--- src/rtl/hazard_stall_ctrl.sv ---
// hazard_stall_ctrl: pipeline hazard and stall scheduler for the 5-stage core.
// It handles load-use bubbles, MUL/DIV occupancy with a watchdog, fetch
// bubbles on instruction-memory wait, and the taken-branch flush. It also
// keeps a saturating count of the cycles in which the PC was frozen.
//
// Handshake note: md_done is a one-cycle pulse from the MUL/DIV unit. It is
// honoured only in MD_BUSY; a pulse that arrives while in RUN is dropped.
module hazard_stall_ctrl #(
    parameter int MD_TIMEOUT = 64,
    parameter int CNT_W      = 16
) (
    input  logic             clk,
    input  logic             rst,
    input  logic [4:0]       D_rs1,
    input  logic [4:0]       D_rs2,
    input  logic             D_uses_rs1,
    input  logic             D_uses_rs2,
    input  logic [4:0]       E_rd,
    input  logic             E_MemRead,
    input  logic             E_md_start,
    input  logic             md_done,
    input  logic             imem_ready,
    input  logic             E_branch_taken,
    input  logic             clr_cnt,
    output logic             D_PCWrite,
    output logic             D_IFIDWrite,
    output logic             D_Flush,
    output logic             E_Flush,
    output logic             E_Hold,
    output logic             md_timeout,
    output logic [CNT_W-1:0] stall_cnt,
    output logic             dbg_state_o
);

    typedef enum logic {
        RUN     = 1'b0,
        MD_BUSY = 1'b1
    } state_t;

    localparam int               MD_W    = (MD_TIMEOUT > 1) ? $clog2(MD_TIMEOUT) : 1;
    localparam logic [MD_W-1:0]  MD_LAST = MD_W'(MD_TIMEOUT - 1);
    localparam logic [CNT_W-1:0] CNT_MAX = '1;

    state_t           state_q, state_d;
    logic [MD_W-1:0]  md_cnt_q, md_cnt_d;
    logic             md_timeout_q, md_timeout_d;
    logic [CNT_W-1:0] stall_cnt_q, stall_cnt_d;
    logic             load_use;

    // A load in EX feeding a register the ID instruction really reads (x0 never hazards).
    assign load_use = E_MemRead && (E_rd != 5'd0) &&
                      ((D_uses_rs1 && (D_rs1 == E_rd)) ||
                       (D_uses_rs2 && (D_rs2 == E_rd)));

    // Next-state and stall/flush decode; RUN uses branch > mul/div > load-use > fetch wait.
    always_comb begin
        state_d      = state_q;
        md_cnt_d     = md_cnt_q;
        md_timeout_d = md_timeout_q;
        D_PCWrite    = 1'b1;
        D_IFIDWrite  = 1'b1;
        D_Flush      = 1'b0;
        E_Flush      = 1'b0;
        E_Hold       = 1'b0;
        if (rst) begin
            D_PCWrite   = 1'b0;
            D_IFIDWrite = 1'b0;
            D_Flush     = 1'b1;
            E_Flush     = 1'b1;
        end else begin
            case (state_q)
                RUN: begin
                    if (E_branch_taken) begin
                        D_Flush = 1'b1;
                        E_Flush = 1'b1;
                    end else if (E_md_start) begin
                        D_PCWrite   = 1'b0;
                        D_IFIDWrite = 1'b0;
                        E_Hold      = 1'b1;
                        state_d     = MD_BUSY;
                        md_cnt_d    = '0;
                    end else if (load_use) begin
                        D_PCWrite   = 1'b0;
                        D_IFIDWrite = 1'b0;
                        E_Flush     = 1'b1;
                    end else if (!imem_ready) begin
                        D_PCWrite = 1'b0;
                        D_Flush   = 1'b1;
                    end
                end
                MD_BUSY: begin
                    D_PCWrite   = 1'b0;
                    D_IFIDWrite = 1'b0;
                    E_Hold      = 1'b1;
                    if (md_done) begin
                        state_d = RUN;
                    end else if (md_cnt_q == MD_LAST) begin
                        md_timeout_d = 1'b1;
                        state_d      = RUN;
                    end else begin
                        md_cnt_d = md_cnt_q + MD_W'(1);
                    end
                end
                default: state_d = RUN;
            endcase
        end
    end

    // Stall-cycle counter: a clear wins over counting, and the count sticks at all-ones.
    always_comb begin
        stall_cnt_d = stall_cnt_q;
        if (clr_cnt) begin
            stall_cnt_d = '0;
        end else if (!D_PCWrite && (stall_cnt_q != CNT_MAX)) begin
            stall_cnt_d = stall_cnt_q + CNT_W'(1);
        end
    end

    // State registers with synchronous reset.
    always_ff @(posedge clk) begin
        if (rst) begin
            state_q      <= RUN;
            md_cnt_q     <= '0;
            md_timeout_q <= 1'b0;
            stall_cnt_q  <= '0;
        end else begin
            state_q      <= state_d;
            md_cnt_q     <= md_cnt_d;
            md_timeout_q <= md_timeout_d;
            stall_cnt_q  <= stall_cnt_d;
        end
    end

    assign md_timeout  = md_timeout_q;
    assign stall_cnt   = stall_cnt_q;
    assign dbg_state_o = (state_q == MD_BUSY);

endmodule

--- config.mk ---
export PLATFORM = ihp-sg13g2
export DESIGN_NAME = hazard_stall_ctrl
export DESIGN_NICKNAME = d
export VERILOG_FILES = /design/src/rtl/hazard_stall_ctrl.sv
export SDC_FILE = /design/constraint.sdc
export NUM_CORES = 1
export LEC_CHECK = 0
export ABC_CLOCK_PERIOD_IN_PS = 2700
export BUFFER_PORTS_ARGS = -buffer_cell sg13g2_buf_2
export CORE_MARGIN = 22
export CORE_UTILIZATION = 57
export DETAILED_ROUTE_END_ITERATION = 10
export PLACE_DENSITY_LB_ADDON = 0.12
export SLEW_MARGIN = 5
export SYNTH_ARGS = -nofsm -noshare
export SYNTH_HDL_FRONTEND = slang
export SYNTH_SLANG_ARGS = --single-unit
export TNS_END_PERCENT = 30
--- constraint.sdc ---
create_clock -name clk -period 2.7 [get_ports clk]
set_input_delay 0.405 -clock clk [delete_from_list [all_inputs] [get_ports clk]]
set_output_delay 0.405 -clock clk [all_outputs]
set_load 0.01 [all_outputs]
==> reports/results.ini, run 1 <==
[timing]
setup_violations = 0
rsz0062_at_grt = false
final.setup.tns_ns = 0
finalMaxSlewViolations = 0
fin_crit_ns = 1.84
final_critical_path_setup_slack_ns = 0.858
clock-skew-final_ns = 0.00602
timing.slew.headroom_pct = 84.5
drv_fanout = 0
min_period_over_period_pct = 68.2
hold_viol_final = 0
worst_slew_pin_slew_ns = 0.388
fmax_mhz = 543
hold_slack_ns = 0.318

[setup_path]
path_common_cell = sg13g2_buf_2
crit_fanout = 6
critical-path-max-stage-delay_ns = 0.35
worst-endpoint-arrival_ns = 1.44
startpoint_types = input pin
worst_path_max_delay_cell = sg13g2_a221oi_1
ws_path_type = input pin to output pin
worstPathRequired_ns = 2.30
cells_along_the_critical_path = buf_2, xor2_1, nor4_2, a221oi_1, nor2_1, inv_1, buf_2
cp_num_buf_inv = 3
critical_path.endpoint_type = output pin
cp_top_family = compound AO/OA/AOI/OAI gates

[detailed_routing]
via_count = 1426
postRouteAntennaNets = 0
wl_mm = 5.23
avgViaCountPerCell = 5.61
first_iter_violations = 56
routed_wire_length_per_instance_um = 20.6
drt_drc_violations_left = 0
drt_pass1_iterations = 4

[final_layout]
drive_above_1_share_pct = 22.4
post_layout_instance_count_excluding_filler_cells = 254
areaGrowthSynthToFinish_pct = 22.2
finalCoreUtilization_pct = 71.8
diodes = 0
fillCellCount = 238
nets = 281

[floorplan]
tap_cells = 0
die_y_um = 114
std_cell_rows = 18
floorplan.io_pins = 48
fp.dieArea_sq_um = 12900
start_util_pct = 58.8
std_cell_core_area_sq_um = 4700
die_width_um = 114

[place]
port_buffers = 47
globalplace.congestion = 0.485
detailed_place_hpwl_mm = 4.30
post-place-ws_ns = 0.854
dp.cells = 249

[logic_synthesis]
synth_register_bits = 24
syn-instance-count = 178
synthSimpleGateAreaFrac_pct = 31.2
cell_area_synth_sq_um = 2770
area_fraction_in_compound_gates_after_synthesis_pct = 11.9
synth.area.mux_share_pct = 1.97
seq_area_frac_synth_pct = 42.5
synthesis.yosys.warnings = 1
xor_xnor_share_of_the_synthesized_area_pct = 7.87
synth_comb_area_leader = simple AND/OR/NAND/NOR gates
netlist-cell-type-count = 31
synth_area_per_cell_sq_um = 15.5

[clocking]
clock_latency_late_sink_ns = 0.20
htree_levels = 2
post-cts-setup-buffers = 0
numClockSinks = 24
tritoncts = built
clk_path_buf_depth = 2
cts_buffers = 5
post_cts_resized = 0
cts-hold-fix-buffers = 0
clock-root-buffer = sg13g2_buf_2
clk_transition_reported_paths_ns = 0.06

[global_routing]
grt_pass1_wl_mm = 8.65
gr-total-overflow = 0
grt_antenna_before_repair = 0
grt_pass1_vias = 1432
global_route.usage.total_pct = 6.09
grt_max_degree = 9

[min_path]
worst_hold_path_type = register to register

[status]
status = complete, no violations

[power]
power.static_leakage_uw = 0.0962
cell_area_power_density_nw_per_um2 = 194
vdd.ir_drop.worst_uv = 1270

[job]
cap_viol_max_count = 0

==> kinds of logic (layout without fill, tap and decap cells) <==
family | count (synthesis) | after routing
AOI/OAI and AO/OA | 33 | 33
xor gates and xnor gates | 15 | 15
buffers and inverters | 14 | 67
DFF | 24 | 24
muxes | 3 | 3
other | 1 | 24
and+or+nand+nor | 88 | 88
==> cells in the final DEF (no fill, tap or decap), drive strengths merged <==
cell,n
inv,9
a21o,4
nor3,3
a21oi,17
and4,7
or4,1
xnor2,7
nor4,7
or3,1
xor2,8
dfrbpq,24
a221oi,1
or2,2
buf,58
a22oi,2
mux2,3
nand2,7
tiehi,24
nand2b,5
o21ai,9
and3,3
nand3,13
and2,9
nor2,23
nand3b,3
nand4,4
==> metal layers <==
layer   global-route usage, %  wire (um)  vias up
Metal1                      -          -      773
Metal2                   16.9       3230      635
Metal3                   8.58       1940       18
Metal4                      0         55        0
Metal5                      0          0        -
==> power by group <==
group          switching (uW)  total [uW]  internal [uW]
Clock                    69.6         107           37.1
Sequential               2.50         482            480
Combinational            38.8        67.5           28.7
Total                     111         657            546
==> tightest hold or removal path: cells and delay by family, from the launching register on <==
family,cells,cell delay [ns]
buffers and inverters,1,0.03
AOI/OAI and AO/OA,1,0.06
DFF,1,0.19
==> area by class of cell <==
type                    count  area (sq um)  area share [%]
inverters                   9          49.0            1.45
clock buffers               5          45.4            1.34
tie cells                  24           174            5.16
repair buffers             53           470            13.9
flip-flops and latches     24          1180            34.8
multi-input cells         139          1460            43.3
==> worst paths after layout <==
check | startpoint | end | slack (ns) | depth (start not counted)
min | md_timeout$_SDFFE_PP0P_ | md_timeout$_SDFFE_PP0P_ | 0.32 | 2
min reg2reg | md_timeout$_SDFFE_PP0P_ | md_timeout$_SDFFE_PP0P_ | 0.32 | 2
max reg2reg | stall_cnt[0]$_SDFFE_PP0P_ | stall_cnt[13]$_SDFFE_PP0P_ | 1.15 | 8
max | E_rd[3] | D_PCWrite | 0.86 | 7
==> state kept, by name (all words and copies together) (netlist names) <==
register     flops
dbg_state_o      1
md_cnt_q         6
md_timeout       1
stall_cnt       16
==> metrics by stage <==
step / area (sq um) / total power [uW]
detailed placement: 3330 / 559
CTS: 3380 / 659
finish: 3380 / 657
floorplan: 2930 / 533
global placement: 3330 / 558
global route: 3380 / 678
==> synth_stat cells (all sizes together) <==
library cell   n  share of area [%]
a21o           4                1.8
a21oi         17                5.8
a221oi         1               0.52
a22oi          2               0.78
and2           9                3.0
and3           3                1.4
and4           7                3.7
buf            5                2.5
dfrbpq        24                 43
inv            9                1.8
mux2           3                2.0
nand2          7                1.8
nand2b         5                1.6
nand3         13                4.3
nand3b         3                1.4
nand4          4                1.6
nor2          23                6.0
nor3           3                1.2
nor4           7                3.5
o21ai          9                3.0
or2            2               0.66
or3            1               0.46
or4            1               0.52
tiehi          1               0.26
xnor2          7                3.7
xor2           8                4.2
No activity file was read; power rests on OpenSTA's default activity.
==> inputs of run 2 (changes only) <==
ABC_AREA = 1   (was default)
ABC_CLOCK_PERIOD_IN_PS = 1680   (was 2700)
CORE_ASPECT_RATIO = 0.7   (was default)
CORE_UTILIZATION = 48   (was 57)
clock period = 1.68 ns   (was 2.7 ns; I/O delays follow)
==> reports/results.ini, run 2 <==
[logic_synthesis]
synth_register_bits = 24  ; unchanged
synth_area_per_cell_sq_um = 13.5  ; -13%
netlist_top_cells_area = sg13g2_dfrbpq_1 43%, sg13g2_a21oi_1 9.2%, sg13g2_nand2_1 8.9%
postSynth.topFlopCell = sg13g2_dfrbpq_1
synthDominantAreaCellType = sg13g2_dfrbpq_1
seq_area_frac_synth_pct = 42.5  ; about the same
syn-instance-count = 204  ; +15%
post-synth-top-count-cell = sg13g2_nand2_1
netlist-cell-type-count = 23  ; -26%
synthesis.yosys.warnings = 1  ; unchanged
cell_area_synth_sq_um = 2760  ; about the same
ys_top_cells_by_count = 34 x sg13g2_nand2_1, 29 x sg13g2_inv_1, 28 x sg13g2_a21oi_1, 24 x sg13g2_dfrbpq_1, 24 x sg13g2_nor2_1
fraction_of_post_synthesis_cell_area_in_the_top_cell_type_by_area_pct = 42.5  ; about the same

[place]
port_buffers = 47  ; unchanged
dp.cells = 281  ; +13%
globalplace.congestion = 0.557  ; +15%
detailed_place_hpwl_mm = 4.51  ; +5.0%
place_area_sq_um = 3340  ; +0.16%

[final_layout]
most-common-layout-cells = 48 x sg13g2_buf_2, 34 x sg13g2_nand2_1, 29 x sg13g2_inv_1
diodes = 0  ; unchanged
mostFrequentLayoutCell = sg13g2_buf_2
largest_reg_flops = 16  ; unchanged
areaGrowthSynthToFinish_pct = 25.0
stdcell_area_sq_um = 3450  ; +2.2%
nets = 317  ; +13%
post_layout_instance_count_excluding_filler_cells = 290  ; +14%
finalCoreUtilization_pct = 63.3  ; -8.6 points
drive_above_1_share_pct = 22.4  ; -0.027 points

[power]
internal-power_uw = 935  ; +71%
power.static_leakage_uw = 0.136  ; +41%
seq_power_share_pct = 70.3  ; -3.2 points
pwr-share-comb_pct = 9.7  ; -0.6 points
switching_power_uw = 179  ; +61%
cell_area_power_density_nw_per_um2 = 323  ; +66%
vdd.ir_drop.worst_uv = 2980  ; +140%
switching_share_pct = 16.0  ; -0.85 points
part_of_the_total_power_dissipated_in_the_clock_network_pct = 20.0  ; +3.7 points

[job]
cap_viol_max_count = 0  ; unchanged

[timing]
fin_crit_ns = 1.56
final.setup.tns_ns = 0  ; unchanged
timing.slew.headroom_pct = 90.7  ; +6.2 points
hold_slack_ns = 0.250  ; -0.0687 ns
worst_slew_pin_slew_ns = 0.233  ; -0.155 ns
clock-skew-final_ns = 0.00169  ; -0.00433 ns
setup_violations = 0  ; unchanged
hold_viol_final = 0  ; unchanged
finalMaxSlewViolations = 0  ; unchanged
drv_fanout = 0  ; unchanged
min_period_over_period_pct = 92.6
fmax_mhz = 643

[clocking]
clock-root-buffer = sg13g2_buf_4
tritoncts = built
clk_transition_reported_paths_ns = 0.04  ; -0.02 ns
cts_buffers = 5  ; unchanged
cts-hold-fix-buffers = 0  ; unchanged
clock_latency_late_sink_ns = 0.19  ; about the same
numClockSinks = 24  ; unchanged
htree_levels = 2  ; unchanged
clk_path_buf_depth = 2  ; unchanged

[min_path]
worst_hold_path.endpoint = dbg_state_o$_SDFF_PP0_
min_from = rst
worst_hold_path_type = input pin to register
worst_hold_path.num_cells = 2  ; unchanged

[global_routing]
grt_pass1_vias = 1508  ; +5.3%
global_route.usage.total_pct = 5.34  ; -0.75 points
grt_pass1_wl_mm = 8.51  ; -1.6%
gr-total-overflow = 0  ; unchanged
grt_antenna_before_repair = 0  ; unchanged
grt_max_degree = 9  ; unchanged

[setup_path]
worst-endpoint-arrival_ns = 1.62  ; +0.18 ns
worstPathRequired_ns = 1.75  ; -0.55 ns
worstReg2RegStart = stall_cnt[3]$_SDFFE_PP0P_
crit-reg2reg-capture = stall_cnt[7]$_SDFFE_PP0P_
timing.reg2reg.worst_path_depth = 11  ; +3
cp_top_family = simple AND/OR/NAND/NOR gates
crit_fanout = 8  ; +2
ws_path_type = register to register
cells_along_the_critical_path = inv_1, nor3_2, nand4_1, nor3_2, nand3_1, nor3_2, nand3_1, buf_2, nand3_1, nand2_1, nor2b_1
critical-path-max-stage-delay_ns = 0.20  ; -0.15 ns
startpoint_types = register
rrSetupSlack_ns = 0.12  ; -1.03 ns
worst_path_max_delay_cell = sg13g2_dfrbpq_1
cp_num_buf_inv = 2  ; -1
critical_path.endpoint_type = register

[floorplan]
die_width_um = 135  ; +19%
std_cell_rows = 16  ; -2
fp.dieArea_sq_um = 14500  ; +12%
tap_cells = 0  ; unchanged
start_util_pct = 50.6  ; -8.2 points
die_y_um = 107  ; -5.4%
floorplan.io_pins = 48  ; unchanged
std_cell_core_area_sq_um = 5460  ; +16%

[detailed_routing]
via_count = 1439  ; +0.91%
drt_drc_violations_left = 0  ; unchanged
drt_pass1_iterations = 4  ; unchanged
postRouteAntennaNets = 0  ; unchanged
routed_wire_length_per_instance_um = 18.7  ; -9.2%
first_iter_violations = 48  ; -14%
avgViaCountPerCell = 4.96  ; -12%
wl_mm = 5.42  ; +3.7%

[status]
status = complete, no violations

[run 2: cell count changes after synthesis, moves of 6 or more]
| cell | delta |
|---|---|
| sg13g2_inv_1 | +20 |
| sg13g2_nor2b_1 | +7 |
| sg13g2_nor3_1 | +6 |
| sg13g2_a21oi_1 | +12 |
| sg13g2_nand2_1 | +27 |
| sg13g2_and2_1 | -9 |
| sg13g2_and4_1 | -6 |
[run 2: worst max-delay path by stage]
stage,from,to,slack (ns),cells after the start
5_1_grt,stall_cnt[0]$_SDFFE_PP0P_,stall_cnt[5]$_SDFFE_PP0P_,-0.005,11
4_1_cts,stall_cnt[0]$_SDFFE_PP0P_,stall_cnt[7]$_SDFFE_PP0P_,0.05,11
2_1_floorplan,stall_cnt[0]$_SDFFE_PP0P_,stall_cnt[1]$_SDFFE_PP0P_,0.19,12
3_5_place_dp,stall_cnt[0]$_SDFFE_PP0P_,stall_cnt[7]$_SDFFE_PP0P_,0.06,11
6_report,stall_cnt[3]$_SDFFE_PP0P_,stall_cnt[7]$_SDFFE_PP0P_,0.12,11
3_3_place_gp,E_rd[1],stall_cnt[0]$_SDFFE_PP0P_,0.13,14
[run 2: cells by family after synthesis]
group	count (synthesis)	synth area share, %
compound gates	34	11.4
xor+xnor	9	4.73
buf+inv	34	9.52
flops	24	42.5
other cells	1	0.263
simple gates	102	31.6
[run 2: metal layers]
metal / wire (um) / global-route usage, %
Metal2: 2780 / 12.4
Metal3: 2630 / 9.36
Metal4: 7 / 0
Metal5: 0 / 0
[run 2: stage by stage]
stage	power [uW]	setup slack [ns]
after floorplan	855	0.189
after global placement	899	0.128
after detailed placement	900	0.0627
after CTS	1120	0.0497
after global routing	1160	-0.00486
final	1110	0.124
[run 2: final cells by class]
cell class              count  area (sq um)
repair buffers             63           552
fillers                   311          2000
clock buffers               5          72.6
flip-flops and latches     24          1180
inverters                  29           158
multi-input cells         145          1320
tie cells                  24           174
[run 2: power groups by stage]
| stage | Clock, uW | Sequential (uW) | Combinational, uW |
|---|---|---|---|
| finish | 223 | 783 | 108 |
| global route | 254 | 782 | 121 |
| CTS | 234 | 782 | 109 |
| detailed placement | 0 | 792 | 108 |
| global placement | 0 | 792 | 107 |
| floorplan | 0 | 794 | 61.0 |
[run 2: worst register-to-register path: stages, from the launching register on]
cell             delay, ns
sg13g2_dfrbpq_1       0.20
sg13g2_inv_1          0.07
sg13g2_nor3_2         0.11
sg13g2_nand4_1        0.17
sg13g2_nor3_2         0.13
sg13g2_nand3_1        0.13
sg13g2_nor3_2         0.12
sg13g2_nand3_1        0.17
sg13g2_buf_2          0.16
sg13g2_nand3_1        0.07
sg13g2_nand2_1        0.07
sg13g2_nor2b_1        0.05
[run 2: what timing repair did]
item,CTS,global route
gates resized for setup,0,5
setup endpoints to repair,0,12
setup buffers,0,4
==> inputs of run 3 (changes only) <==
SETUP_SLACK_MARGIN = 0.5   (was default)
==> reports/results.ini, run 3 (synthesis results as in run 2) <==
[detailed_routing]
routed_length_on_metal2_mm = 2.98  ; +7.2%
routed_wire_length_per_instance_um = 18.2  ; -2.3%
metal3WireLength_mm = 2.43  ; -7.5%
drt_drc_violations_left = 0  ; unchanged
drt_pass1_iterations = 3  ; -1
postRouteAntennaNets = 0  ; unchanged
first_iter_violations = 65  ; +35%
avgViaCountPerCell = 4.88  ; -1.6%
wl_mm = 5.47  ; +1.0%
via_count = 1465  ; +1.8%
metal4_wirelength_um = 61  ; +770%

[final_layout]
most-common-layout-cells = 48 x sg13g2_buf_2, 33 x sg13g2_nand2_1, 29 x sg13g2_inv_1
diodes = 0  ; unchanged
largest_reg_flops = 16  ; unchanged
nets = 324  ; +2.2%
mostFrequentLayoutCell = sg13g2_buf_2
finalCoreUtilization_pct = 65.7  ; +2.5 points
drive_above_1_share_pct = 24.7  ; +2.3 points
post_layout_instance_count_excluding_filler_cells = 300  ; +3.4%
areaGrowthSynthToFinish_pct = 29.8

[floorplan]
tap_cells = 0  ; unchanged
floorplan.io_pins = 48  ; unchanged
die_y_um = 107  ; unchanged
start_util_pct = 50.6  ; unchanged
fp.dieArea_sq_um = 14500  ; unchanged
std_cell_core_area_sq_um = 5460  ; unchanged
std_cell_rows = 16  ; unchanged
die_width_um = 135  ; unchanged

[min_path]
worst_hold_path_type = input pin to register

[timing]
clock-skew-final_ns = 0.00315  ; +0.00146 ns
timing.slew.headroom_pct = 91.6  ; +0.92 points
finalMaxSlewViolations = 0  ; unchanged
hold_viol_final = 0  ; unchanged
rsz0062_at_grt = true
fin_crit_ns = 1.51  ; -0.0426 ns
drv_fanout = 0  ; unchanged
worst_slew_pin_slew_ns = 0.210  ; -0.0232 ns
hold_slack_ns = 0.287  ; +0.0374 ns
setup_violations = 0  ; unchanged
min_period_over_period_pct = 90.1  ; -2.5 points
final.setup.tns_ns = 0  ; unchanged
fmax_mhz = 661  ; +2.8%

[place]
port_buffers = 47  ; unchanged
detailed_place_hpwl_mm = 4.44  ; -1.6%
dp.cells = 281  ; unchanged
globalplace.congestion = 0.525  ; -5.7%

[global_routing]
gr-total-overflow = 0  ; unchanged
grt_max_degree = 9  ; unchanged
grt_pass1_vias = 1526  ; +1.2%
global_route.usage.total_pct = 5.50  ; +0.15 points
grt_pass1_wl_mm = 8.82  ; +3.6%
grt_antenna_before_repair = 0  ; unchanged

[job]
cap_viol_max_count = 0  ; unchanged

[clocking]
clock_latency_late_sink_ns = 0.19  ; about the same
tritoncts = built
numClockSinks = 24  ; unchanged
htree_levels = 2  ; unchanged
clock-root-buffer = sg13g2_buf_4
clk_transition_reported_paths_ns = 0.05  ; about the same
cts_buffers = 5  ; unchanged
clk_path_buf_depth = 2  ; unchanged

[setup_path]
crit_fanout = 3  ; -5
worstPathRequired_ns = 1.74  ; about the same
worst-endpoint-arrival_ns = 1.58  ; -0.04 ns
startpoint_types = register
ws_path_type = register to register
critical_path.endpoint_type = register

[status]
status = complete, no violations

[power]
power.static_leakage_uw = 0.131  ; -3.8%
cell_area_power_density_nw_per_um2 = 319  ; -0.97%
vdd.ir_drop.worst_uv = 4610  ; +54%
design_power_total_uw = 1150  ; +2.9%

==> run 3: cell count changes in the layout (fill, tap and decap cells not counted), moves of 2 or more <==
cell	delta
sg13g2_buf_1	+7
sg13g2_buf_8	+2
sg13g2_nor2_2	+3
sg13g2_nor2_1	-3
==> run 3: repair_timing <==
| item | 4_1_cts | 5_1_grt |
|---|---|---|
| cloned | 0 | 0 |
| setup endpoints to repair | 25 | 27 |
| gates resized for setup | 6 | 6 |
| pin swaps | 7 | 7 |
| hold buffers | 0 | 0 |
| setup buffers | 6 | 5 |
| hold endpoints to repair | 0 | 0 |
==> run 3: power by group <==
part | switching, uW | internal (uW)
Clock | 123 | 130
Sequential | 2.28 | 779
Combinational | 64.9 | 46.9
Total | 190 | 956
==> run 3: area by class of cell <==
type	count	area [sq um]
fillers	300	1870
tie cells	24	174
clock buffers	8	94.3
multi-input cells	145	1340
flip-flops and latches	24	1180
repair buffers	70	642
inverters	29	158
==> run 3: path summary, 6_finish.rpt <==
path | startpoint | to | slack [ns] | depth (start not counted)
min | md_done | md_timeout$_SDFFE_PP0P_ | 0.29 | 4
max | stall_cnt[1]$_SDFFE_PP0P_ | stall_cnt[12]$_SDFFE_PP0P_ | 0.17 | 12
min reg2reg | md_cnt_q[3]$_SDFFE_PP0P_ | md_cnt_q[3]$_SDFFE_PP0P_ | 0.29 | 2
max reg2reg | stall_cnt[1]$_SDFFE_PP0P_ | stall_cnt[12]$_SDFFE_PP0P_ | 0.17 | 12
==> run 3: worst max-delay path, cell delays in order (launching register included) <==
cell             delay [ns]
sg13g2_dfrbpq_2        0.19
sg13g2_nand2_2         0.08
sg13g2_nor3_2          0.10
sg13g2_nand4_1         0.16
sg13g2_nor3_2          0.13
sg13g2_nand3_1         0.17
sg13g2_buf_1           0.10
sg13g2_buf_1           0.06
sg13g2_buf_2           0.08
sg13g2_nor2_2          0.05
sg13g2_xnor2_1         0.09
sg13g2_nand3_1         0.10
sg13g2_a21oi_1         0.09
==> run 3: metal layers <==
layer / up-vias / part of all wire, % / GRT usage, %
Metal1: 840 / - / -
Metal2: 615 / 54 / 14.0
Metal3: 10 / 44 / 8.71
Metal4: 0 / 1.1 / 0
Metal5: - / 0 / 0
==> run 3: stage by stage <==
| stage | setup WS, ns | area [sq um] |
|---|---|---|
| 5_1_grt | 0.0254 | 3590 |
| 4_1_cts | 0.112 | 3520 |
| 6_report | 0.167 | 3590 |
| 3_3_place_gp | 0.0565 | 3340 |
| 2_1_floorplan | 0.231 | 2940 |
| 3_5_place_dp | 0.0558 | 3340 |
